## src/rtl/full_add_4_if.sv

```systemverilog
// full_add_4_if -- operand/result bundle for the registered 4-bit adder.
// The master side drives the operands and carry-in and observes the
// registered sum and carry-out; the slave side is the adder itself.
// Signal names match the adder's documented port names (a, b, Cin, s, cout).
interface full_add_4_if;
    logic [3:0] a;
    logic [3:0] b;
    logic       Cin;
    logic [3:0] s;
    logic       cout;

    modport master (
        output a,
        output b,
        output Cin,
        input  s,
        input  cout
    );

    modport slave (
        input  a,
        input  b,
        input  Cin,
        output s,
        output cout
    );
endinterface

```

## src/rtl/full_add_4.sv

```systemverilog
// full_add_4 -- 4-bit unsigned adder with carry-in/carry-out, output registered.
// {cout, s} = a + b + Cin, captured on every rising clk (1-cycle latency).
// Reset rst_n is asynchronous and active-low and clears the output flops.
// Optional macro FULL_ADD_4_CLA_EN: when defined, the ripple carry chain is
// replaced by flat carry-lookahead logic. Results are identical either way;
// only the depth of the combinational path changes.
module full_add_4 (
    input  logic               clk,
    input  logic               rst_n,
    full_add_4_if.slave        bus
);

    logic [3:0] w_sum;
    logic       w_cout;

    logic [3:0] r_s;
    logic       r_cout;

`ifdef FULL_ADD_4_CLA_EN

    logic [3:0] w_g;
    logic [3:0] w_p;
    logic       w_c1;
    logic       w_c2;
    logic       w_c3;
    logic       w_c4;

    // Per-bit generate/propagate terms feeding the lookahead equations
    always_comb begin
        w_g = bus.a & bus.b;
        w_p = bus.a ^ bus.b;
    end

    // Each carry is a flat sum-of-products so no carry waits on another
    always_comb begin
        w_c1 = w_g[0]
             | (w_p[0] & bus.Cin);
        w_c2 = w_g[1]
             | (w_p[1] & w_g[0])
             | (w_p[1] & w_p[0] & bus.Cin);
        w_c3 = w_g[2]
             | (w_p[2] & w_g[1])
             | (w_p[2] & w_p[1] & w_g[0])
             | (w_p[2] & w_p[1] & w_p[0] & bus.Cin);
        w_c4 = w_g[3]
             | (w_p[3] & w_g[2])
             | (w_p[3] & w_p[2] & w_g[1])
             | (w_p[3] & w_p[2] & w_p[1] & w_g[0])
             | (w_p[3] & w_p[2] & w_p[1] & w_p[0] & bus.Cin);
    end

    // Sum bits are still propagate XOR incoming carry
    always_comb begin
        w_sum[0] = w_p[0] ^ bus.Cin;
        w_sum[1] = w_p[1] ^ w_c1;
        w_sum[2] = w_p[2] ^ w_c2;
        w_sum[3] = w_p[3] ^ w_c3;
        w_cout   = w_c4;
    end

`else

    // Ripple chain of four full-adder cells, FA0 (LSB) through FA3 (MSB);
    // the carry is walked through a local variable so each cell sees the
    // previous cell's carry-out
    always_comb begin
        logic v_carry;
        w_sum   = 4'h0;
        v_carry = bus.Cin;
        for (int i = 0; i < 4; i++) begin
            w_sum[i] = bus.a[i] ^ bus.b[i] ^ v_carry;
            v_carry  = (bus.a[i] & bus.b[i]) | (v_carry & (bus.a[i] ^ bus.b[i]));
        end
        w_cout = v_carry;
    end

`endif

    // Capture the 5-bit result every cycle; reset clears it without a clock
    always_ff @(posedge clk or negedge rst_n) begin
        if (!rst_n) begin
            r_s    <= 4'h0;
            r_cout <= 1'b0;
        end else begin
            r_s    <= w_sum;
            r_cout <= w_cout;
        end
    end

    assign bus.s    = r_s;
    assign bus.cout = r_cout;

endmodule

```

## src/flat_wrapper.sv

```systemverilog
// flat-port wrapper written by rule: the top's interface ports become plain ports
module full_add_4_flat 
  (clk, rst_n, bus_a, bus_b, bus_Cin, bus_s, bus_cout);
  full_add_4_if bus_i ();
  input  logic clk;
  input  logic rst_n;
  input wire logic [$bits(bus_i.a)-1:0] bus_a;
  input wire logic [$bits(bus_i.b)-1:0] bus_b;
  input wire logic [$bits(bus_i.Cin)-1:0] bus_Cin;
  output wire logic [$bits(bus_i.s)-1:0] bus_s;
  output wire logic [$bits(bus_i.cout)-1:0] bus_cout;
  assign bus_i.a = bus_a;
  assign bus_i.b = bus_b;
  assign bus_i.Cin = bus_Cin;
  assign bus_s = bus_i.s;
  assign bus_cout = bus_i.cout;
  full_add_4 u_core (.clk(clk), .rst_n(rst_n), .bus(bus_i));
endmodule
```

## config.mk

```make
export PLATFORM = asap7
export DESIGN_NAME = full_add_4_flat
export DESIGN_NICKNAME = d
export VERILOG_FILES = /design/src/rtl/full_add_4_if.sv /design/src/rtl/full_add_4.sv /design/src/flat_wrapper.sv
export SDC_FILE = /design/constraint.sdc
export NUM_CORES = 1
export LEC_CHECK = 0
export BUFFER_PORTS_ARGS = -buffer_cell BUFx2_ASAP7_75t_R
export CORE_AREA = 3 3 7.1 7.3
export CORNER = WC
export DETAILED_ROUTE_END_ITERATION = 10
export DIE_AREA = 0 0 10.1 10.3
export GPL_TIMING_DRIVEN = 0
export PLACE_DENSITY = 0.58
export SYNTH_ARGS = -nofsm -noshare
export SYNTH_HDL_FRONTEND = slang
export SYNTH_SLANG_ARGS = --single-unit
```

## constraint.sdc

```tcl
# times in ps, capacitances in fF
create_clock -name clk -period 540 [get_ports clk]
set_input_delay 81 -clock clk [delete_from_list [all_inputs] [get_ports clk]]
set_output_delay 81 -clock clk [all_outputs]
set_load 10 [all_outputs]
```

# Yosys cells after proc, flatten, opt, wreduce, memory -nomap -nowiden
# Index checks and enable logic that the tools add are counted.
[totals]
elab_cells = 22
input_bits = 11
out_inout_bits = 5
ff_bits = 5
[classes]
n_bitwise = 20
[ops]
columns = ["cell", "n"]
rows = [
  ["$and 1x1->1", 8],
  ["$xor 1x1->1", 8],
  ["$or 1x1->1", 4],
]

# Longest topological paths before layout
# Gate-level depths: netlist of the first run.
[logic_depth]
depth_word = 9
depth_mapped = 8

# Worst setup path before layout of the first run
# No wires, ideal clock.
[synth_timing]
kind = "input to register"
start = "input port bus_b[0]"
end = "register u_core.r_s[3] (netlist: u_core.bus.s[3])"
setup_time_ps = 35.7
n_path_buf = 0
stages = 8
arrival_time_ps = 375.6
path_slack_ps = 128.7
t_required_ps = 504.3
path_cell_list = "FAx1 -> INVx3 -> FAx1 -> INVx3 -> FAx1 -> INVx3 -> FAx1 -> INVx3"
[synth_between]
elab_chain_len = 8
elab_cells_between_ends = 9
classes_between = "9 x bitwise"
[synth_rtl]
columns = ["item", "line_no", "rtl"]
rows = [
  ["start, declared", "flat_wrapper.sv:8", "input wire logic [$bits(bus_i.b)-1:0] bus_b;"],
  ["$xor 1x1->1", "full_add_4.sv:72", "v_carry = (bus.a[i] & bus.b[i]) | (v_carry & (bus.a[i] ^ bus.b[i]));"],
  ["$and 1x1->1", "full_add_4.sv:72", ""],
  ["$or 1x1->1 (*)", "full_add_4.sv:72", ""],
  ["$and 1x1->1 (*)", "full_add_4.sv:72", ""],
  ["$or 1x1->1 (*)", "full_add_4.sv:72", ""],
  ["$and 1x1->1 (*)", "full_add_4.sv:72", ""],
  ["$or 1x1->1 (*)", "full_add_4.sv:72", ""],
  ["$xor 1x1->1 (*)", "full_add_4.sv:71", "w_sum[i] = bus.a[i] ^ bus.b[i] ^ v_carry;"],
  ["named net u_core.w_sum[3]", "full_add_4.sv:13", "logic [3:0] w_sum;"],
  ["end signal, assigned", "full_add_4.sv:85", "r_s <= w_sum;"],
  ["end, declared", "full_add_4.sv:16", "logic [3:0] r_s;"],
]
# Mark *: on every way through the listed nets, which the timed path passes. The rest lies on a longest branch.

# Worst setup path after layout of the first run
# Ends and elaborated chain as after synthesis.

==> metrics.txt, run 1 <==
HPWL Detailed 81.10 um; area of the multi-input gates 0.8165 um2; DRC viols 0; leakage power 47.10 nW; area share of fa/ha/maj cells after synthesis 22.05%; DR WL M4 26 um; Finished Layout Cells 76; initial core utilization 22.58%; Synth Flop Type DFFASRHQNx1; switching share of power 41.19%; min Tclk post-route 397.5 ps; Setup Viol. Count Final 0; CTS Buffer Depth 2; actual transition at the worst max-transition pin 98.62 ps; Synth area leaders DFFASRHQNx1, INVx3, FAx1; Die Span X 10.10 um; M3 routed WL 20 um; Core Rows 15; crit path launch type input pin; total of warnings raised by yosys 1; critical path class input pin to flip-flop; vias per inst 2.882; Slew Viols, Final 0; PD cells 5346 nW/um2; Tot GR Track Use 1.199%; setup TNS 0 ps; largest net degree at the start of global routing 6; Die Y 10.30 um; total CTS buffers 3; Hold Violations, Final 0; fmax 2.516 GHz; Yosys reg bits 5; relative max-transition margin 69.18%; Final Cycle Share 73.61%; M2 Wirelength 15 um; HP Class input pin to asynchronous set/reset pin; vias after detailed routing 219; Post-CTS Setup Bufs 0; Seq/Total Area, Yosys 51.18%; CP top delay family adder cells; most frequent cell after synthesis INVx3; sequential power share 31.4%; CP Capture Type flip-flop; outcome finished clean; Avg WL per Cell 1.066 um; top cells by count, synth INVx3, DFFASRHQNx1, FAx1; synthesized instance count 23; Layout area overhead 65.76%; syn_area_per_cell 0.1610 um2; CP cell instances BUFx2, FAx1, INVx3, FAx1, INVx3, FAx1, INVx3, FAx1, INVx3; total clock sinks 5; CTS clk-pin slew, worst paths 18 ps; top cell type by total area after synthesis DFFASRHQNx1; Initial DRT Pass Iterations 2; initial DRC count 1; DRT antenna net count 0; top-area cell type share of the netlist area 51.18%; Filler cells 90; RSZ-0062 raised after global routing false; Clock power frac 27.5%; Inst Count DP 72; complex-gate fraction of the synthesized area 0%; post-CTS resize count 0; Async S/R FF share, synth 100.0%; Worst Path Max Fanout 1; Core Area 16.40 um2; CP Data Arrival Time 416 ps; simple-gate share of the synthesized area 0%; XOR/XNOR Fraction of Synth Area 0%; global placement routability congestion 0.4367; Comb pwr share 41.1%; IO buf count 15; first-pass GRT wire length 133 um; Psw 13.52 uW; vias in the first global route 275; worst path required time 558 ps; layout cell share with drive strength beyond 1 69.57%; Root Buffer BUFx2; Final WS setup 142.5 ps; CP max stage cell FAx1; largest family of logic cells by synthesized area buffers and inverters; CP peak stage delay 90 ps; gr ovfl total 0; CP bufs+invs 5; CTS tree built; Internal 19.25 uW; DIE AREA 104.0 um2; FF/Latch Area 1.895 um2; H-tree depth 1; MaxCap Viol Count 0; # hold bufs at CTS 0; final core occ 37.42%; Yosys cell types 4; pre-CTS WS 83.53 ps; final WL 81 um; ANT cells 0; nets 62; Boundary Pins 16; VDD IR-drop max 0.0009535 V; Synth Cell Area 3.703 um2
==> cell type report <==
| cell class | count | share of cell area, % |
|---|---|---|
| Tie cell | 5 | 3.563 |
| Multi-Input combinational cell | 4 | 13.30 |
| Sequential cell | 5 | 30.88 |
| Tap cell | 30 | 14.25 |
| Timing Repair Buffer | 15 | 17.81 |
| Clock buffer | 4 | 4.751 |
| Inverter | 13 | 15.44 |
==> placed cells by master (no fill, tap or decap) <==
cell         netlist  routed
DFFASRHQNx1        5       5
FAx1               4       4
BUFx2              0      19
INVx3             13      13
TIEHIx1            1       5
==> kinds of logic (layout without fill, tap and decap cells) <==
family | after synthesis | in the layout
adder cells (fa/ha/maj) | 4 | 4
flip-flops | 5 | 5
buffers and inverters | 13 | 32
other | 1 | 5
==> flip-flops by register name (all words and copies together), names as in the netlist <==
| register | cells |
|---|---|
| u_core.bus.s | 4 |
| u_core.bus.cout | 1 |
==> power by group through the flow <==
| stage | combinational, mW | clock, mW | sequential, mW |
|---|---|---|---|
| final | 0.0135 | 0.00901 | 0.0103 |
| after global routing | 0.0142 | 0.00972 | 0.0104 |
| after CTS | 0.0137 | 0.00916 | 0.0103 |
| after detailed placement | 0.0137 | 0 | 0.0104 |
| after global placement | 0.0136 | 0 | 0.0104 |
| after floorplan | 0.0102 | 0 | 0.0104 |
==> worst max-delay path by stage <==
stage,start,slack (ps),depth (start not counted),end
3_3_place_gp,bus_b[0],86,9,u_core.bus.s[3]
5_1_grt,bus_b[0],123,9,u_core.bus.s[3]
3_5_place_dp,bus_b[0],84,9,u_core.bus.s[3]
4_1_cts,bus_b[0],139,9,u_core.bus.s[3]
6_report,bus_b[0],143,9,u_core.bus.s[3]
2_1_floorplan,bus_b[0],129,8,u_core.bus.s[3]
==> metrics by stage <==
step	hold WS (ps)	cell area, um2	total power, mW
2_1_floorplan	52.75	3.878	0.02060
3_3_place_gp	77.97	5.847	0.02407
3_5_place_dp	78.31	5.847	0.02417
4_1_cts	22.11	6.138	0.03322
5_1_grt	19.76	6.138	0.03426
6_report	22.50	6.138	0.03281
==> layer usage <==
layer	part of all wire, %	global-route usage, %
M2	19	1.276
M6	0	0
M5	22	2.204
M3	25	1.248
M7	0	0
M4	32	1.650
Power figures use the tool's default switching activity.
==> run 2, diff against run 1 <==
Settings changed: ABC_AREA set to 1, PLACE_DENSITY 0.58 to 0.6.
Clock period 540 ps to 320 ps, I/O delays scaled along.
==> run 2 against run 1 <==
The flow now finishes with violations (negative setup slack). Sequential cell count is the same. Die area is the same. Sequential power grew 69%. Worst setup slack lost 170 ps. Total power grew 72%. Cell count grew 1.3%. Non-clock buffer count grew 1. Count of clock-buffer cells in the layout is the same. Critical endpoint unchanged. Largest power group unchanged.
==> metrics.txt, run 2 (synthesized netlist as in run 1, its figures left out) <==
critical path class input pin to flip-flop; ANT cells 0 (unchanged); Final Cycle Share 110.1%; total power 56.32 uW (+72%); Root Buffer BUFx2; commonest non-fill, non-tap cell in the layout BUFx2; H-tree depth 1 (unchanged); Initial DRT Pass Iterations 2 (unchanged); CP max stage cell FAx1; Core Rows 15 (unchanged); Die Span X 10.10 um (unchanged); CP Capture Type flip-flop; CP Data Arrival Time 371 ps (-45 ps); gr ovfl total 0 (unchanged); Slew Viols, Final 0 (unchanged); failing checks negative setup slack; CP top delay family adder cells; outcome complete, but fails checks; sequential power share 30.9% (-0.5 points); relative max-transition margin 69.19% (about the same); Worst Path Max Fanout 1 (unchanged); VDD IR-drop max 0.001803 V (+89%); initial core utilization 22.58% (unchanged); vias in the first global route 249 (-9.5%); IO buf count 15 (unchanged); Inst Count DP 72 (unchanged); largest net degree at the start of global routing 6 (unchanged); actual transition at the worst max-transition pin 98.59 ps (-0.03088 ps); DRT antenna net count 0 (unchanged); vias per inst 2.714 (-5.8%); Tot GR Track Use 1.199% (about the same); Core Area 16.40 um2 (unchanged); total clock sinks 5 (unchanged); total CTS buffers 3 (unchanged); min Tclk post-route 352.3 ps; Setup Viol. Count Final 1 (+1); Die Y 10.30 um (unchanged); Post-CTS Setup Bufs 0 (unchanged); layout cell share with drive strength beyond 1 70.21% (+0.65 points); CTS Buffer Depth 2 (unchanged); CTS clk-pin slew, worst paths 18 ps (about the same); CP bufs+invs 5 (unchanged); HPWL Detailed 81.70 um (+0.74%); Internal 33.44 uW (+74%); MaxCap Viol Count 0 (unchanged); HP Class input pin to asynchronous set/reset pin; nets 63 (+1.6%); Clock power frac 27.0% (-0.5 points); Boundary Pins 16 (unchanged); leakage power 55.59 nW (+18%); PD cells 8641 nW/um2 (+62%); Layout area overhead 76.00%; worst path required time 338 ps (-220 ps); crit path launch type input pin; global placement routability congestion 0.4371 (about the same); RSZ-0062 raised after global routing true; DRC viols 0 (unchanged); CTS tree built; Comb pwr share 42.1% (+1.0 points); Final WS setup -32.34 ps (-174.9 ps); CP cell instances BUFx12f, FAx1, INVx3, FAx1, INVx3, FAx1, INVx3, FAx1, INVx3; fmax 2.838 GHz; initial DRC count 4 (+3); Psw 22.82 uW (+69%); vias after detailed routing 209 (-4.6%); most frequent cells in the layout BUFx2, INVx3, DFFASRHQNx1, TIEHIx1, FAx1; Hold Violations, Final 0 (unchanged); max FFs per register 4 (unchanged); switching share of power 40.53% (-0.66 points); Min Hold Slack 12.17 ps (-10.33 ps); CP peak stage delay 90 ps (about the same); final WL 81 um (unchanged); DIE AREA 104.0 um2 (unchanged); first-pass GRT wire length 133 um (unchanged); final core occ 39.73% (+2.3 points); Avg WL per Cell 1.052 um (-1.3%); Finished Layout Cells 77 (+1.3%)
run 2: cell count changes in the layout (fill, tap and decap cells not counted), sizes merged:
cell,change
BUF,+1
run 2: cell type report:
cell class | instances | area (um2)
well taps | 30 | 0.8748
tie cells | 5 | 0.2187
inverters | 13 | 0.9477
multi-input cells | 4 | 0.8165
flip-flops and latches | 5 | 1.895
fillers | 100 | 9.885
clock buffers | 4 | 0.2916
repair buffers | 16 | 1.473
run 2: power groups by stage:
stage | combinational, mW | clock, mW | sequential (mW)
floorplan | 0.0172 | 0 | 0.0176
global placement | 0.0230 | 0 | 0.0176
detailed placement | 0.0231 | 0 | 0.0176
CTS | 0.0242 | 0.0156 | 0.0174
global route | 0.0248 | 0.0167 | 0.0175
finish | 0.0237 | 0.0152 | 0.0174
run 2: per-layer routing:
metal	vias up	global-route usage, %	wire length, um
M5	0	1.102	9
M7	-	0	0
M4	11	2.318	27
M2	91	1.512	19
M3	18	1.390	25
M1	89	-	-
M6	0	0	0
run 2: repair_timing:
action                     in CTS  in global routing
gates resized for setup         9                  0
hold endpoints to repair        5                  0
setup endpoints to repair       1                  1
cloned                          0                  0
hold buffers                    1                  0
pin swaps                       4                  3
run 2: final timing paths:
path	startpoint	to	slack, ps	depth (start not counted)
max	bus_a[0]	u_core.bus.s[3]	-32	9
min	rst_n	u_core.bus.s[0]	12	2
max in group asynchronous	rst_n	u_core.bus.s[3]	293	2
min in group clk	bus_Cin	u_core.bus.s[0]	41	3
run 2: metrics by stage:
stage / setup WS (ps) / instance area, um2 / TNS [ps]
after floorplan: -58.30 / 3.878 / -58.30
after global placement: -101.1 / 5.847 / -167.0
after detailed placement: -101.2 / 5.847 / -170.7
after CTS: -44.57 / 6.517 / -44.57
after global routing: -44.95 / 6.517 / -44.95
final: -32.34 / 6.517 / -32.34
==> run 3, diff against run 2 <==
Settings changed: BUFFER_PORTS_ARGS -buffer_cell BUFx2_ASAP7_75t_R to -buffer_cell BUFx4_ASAP7_75t_R, SLEW_MARGIN set to 5.
==> run 3 against run 2 <==
The flow still finishes with violations (negative setup slack). Sequential power barely moved. Count of clock-buffer cells in the layout stayed put. Worst setup slack worse by 2.2 ps. Design area is 7.2% higher. First-iteration DRC count unchanged. Wire length is 2.5% higher. Total power increased by 4.5%. Non-clock buffer count unchanged. Critical path type unchanged.
==> metrics.txt, run 3 (synthesized netlist as in run 1, its figures left out) <==
Slew Viols, Final 0 (unchanged); RSZ-0062 raised after global routing true; total clock sinks 5 (unchanged); Die Span X 10.10 um (unchanged); initial core utilization 22.58% (unchanged); VDD IR-drop max 0.001947 V (+8.0%); post-route cell area 6.984 um2 (+7.2%); vias in the first global route 262 (+5.2%); nets 63 (unchanged); first-pass GRT wire length 136 um (+2.3%); Layout area overhead 88.60%; actual transition at the worst max-transition pin 103.0 ps (+4.449 ps); Root Buffer BUFx2; critical path class input pin to flip-flop; Final Cycle Share 110.8% (+0.68 points); Inst Count DP 72 (unchanged); crit path launch type input pin; H-tree depth 1 (unchanged); DRT antenna net count 0 (unchanged); CTS Buffer Depth 2 (unchanged); IO buf count 15 (unchanged); Tot GR Track Use 1.245% (+0.046 points); failing checks negative setup slack; DRC viols 0 (unchanged); leakage power 66.90 nW (+20%); Initial DRT Pass Iterations 2 (unchanged); CTS clk-pin slew, worst paths 18 ps (about the same); Die Y 10.30 um (unchanged); vias per inst 2.818 (+3.8%); max FFs per register 4 (unchanged); ANT cells 0 (unchanged); commonest non-fill, non-tap cell in the layout INVx3; Final WS setup -34.52 ps (-2.178 ps); most frequent cells in the layout INVx3, BUFx4, BUFx2, DFFASRHQNx1, TIEHIx1; Finished Layout Cells 77 (unchanged); Avg WL per Cell 1.078 um (+2.5%); Hold Violations, Final 0 (unchanged); PD cells 8423 nW/um2 (-2.5%); MaxCap Viol Count 0 (unchanged); total CTS buffers 3 (unchanged); Boundary Pins 16 (unchanged); total power 58.83 uW (+4.5%); DIE AREA 104.0 um2 (unchanged); DP Area 6.284 um2 (+7.5%); vias after detailed routing 217 (+3.8%); sequential power share 29.6% (-1.3 points); HPWL Detailed 80.90 um (-0.98%); CTS tree built; Core Rows 15 (unchanged); initial DRC count 4 (unchanged); layout cell share with drive strength beyond 1 70.21% (unchanged); CP Data Arrival Time 373 ps (+2 ps); global placement routability congestion 0.4363 (-0.18%); switching share of power 38.69% (-1.8 points); final core occ 42.58% (+2.8 points); HP Class input pin to asynchronous set/reset pin; Setup Viol. Count Final 1 (unchanged); Core Area 16.40 um2 (unchanged); relative max-transition margin 67.80% (-1.4 points); Comb pwr share 44.8% (+2.7 points); outcome complete, but fails checks; largest net degree at the start of global routing 6 (unchanged); gr ovfl total 0 (unchanged); worst path required time 338 ps (about the same); Internal 36.00 uW (+7.7%); CP Capture Type flip-flop; final WL 83 um (+2.5%); min Tclk post-route 354.5 ps (+2.178 ps); Psw 22.76 uW (-0.28%); fmax 2.821 GHz (-0.61%); Worst Path Max Fanout 1 (unchanged); Clock power frac 25.6% (-1.4 points)
[run 3: cell types whose count changed in the layout (fill, tap and decap cells not counted)]
cell,change
BUFx4,+12
BUFx2,-12
BUFx12f,+1
BUFx6f,-1
[run 3: metrics by stage]
stage                     TNS [ps]  hold slack, ps  setup slack, ps
after detailed placement    -201.8           50.37           -111.2
after CTS                   -47.56           15.31           -47.56
final                       -34.52           16.39           -34.52
after global routing        -39.65           13.72           -39.65
after global placement      -195.8           50.19           -110.8
after floorplan             -58.30           19.75           -58.30
[run 3: what timing repair did]
item | 4_1_cts | 5_1_grt
hold buffers | 1 | 0
setup buffers | 0 | 0
endpoints found under the hold margin | 5 | 0
setup endpoints to repair | 1 | 1
gates resized for setup | 6 | 1
pin swaps | 4 | 4
gates cloned | 0 | 0
[run 3: worst max path at each step]
| stage | to | start | cells after the start | slack, ps |
|---|---|---|---|---|
| CTS | u_core.bus.s[3] | bus_a[0] | 9 | -48 |
| global placement | u_core.bus.s[3] | bus_b[0] | 9 | -111 |
| detailed placement | u_core.bus.s[3] | bus_b[0] | 9 | -111 |
| floorplan | u_core.bus.s[3] | bus_b[0] | 8 | -58 |
| global route | u_core.bus.s[3] | bus_Cin | 9 | -40 |
| finish | u_core.bus.s[3] | bus_Cin | 9 | -35 |
[run 3: layer usage]
| metal | routed length, um | vias up | global-route usage, % |
|---|---|---|---|
| M1 | - | 89 | - |
| M2 | 19 | 97 | 1.513 |
| M3 | 19 | 18 | 1.050 |
| M4 | 27 | 13 | 2.358 |
| M5 | 17 | 0 | 1.786 |
| M6 | 0 | 0 | 0 |
| M7 | 0 | - | 0 |
[run 3: critical path, cell delays in order]
cell and delay [ps]:
BUFx12f 20, FAx1 46, INVx3 20, FAx1 45
INVx3 20, FAx1 46, INVx3 20, FAx1 91
INVx3 18
[run 3: layout make-up]
| cell class | instances | area [um2] |
|---|---|---|
| Fill cell | 93 | 9.419 |
| Inverter | 13 | 0.9477 |
| Timing Repair Buffer | 16 | 1.939 |
| Clock buffer | 4 | 0.2916 |
| Tap cell | 30 | 0.8748 |
| Tie cell | 5 | 0.2187 |
| Multi-Input combinational cell | 4 | 0.8165 |
| Sequential cell | 5 | 1.895 |
[run 3: power by group through the flow]
stage / combinational (mW) / sequential, mW / clock, mW
after floorplan: 0.0172 / 0.0176 / 0
after CTS: 0.0265 / 0.0174 / 0.0154
after detailed placement: 0.0257 / 0.0176 / 0
final: 0.0264 / 0.0174 / 0.0151
after global placement: 0.0256 / 0.0176 / 0
after global routing: 0.0275 / 0.0175 / 0.0163
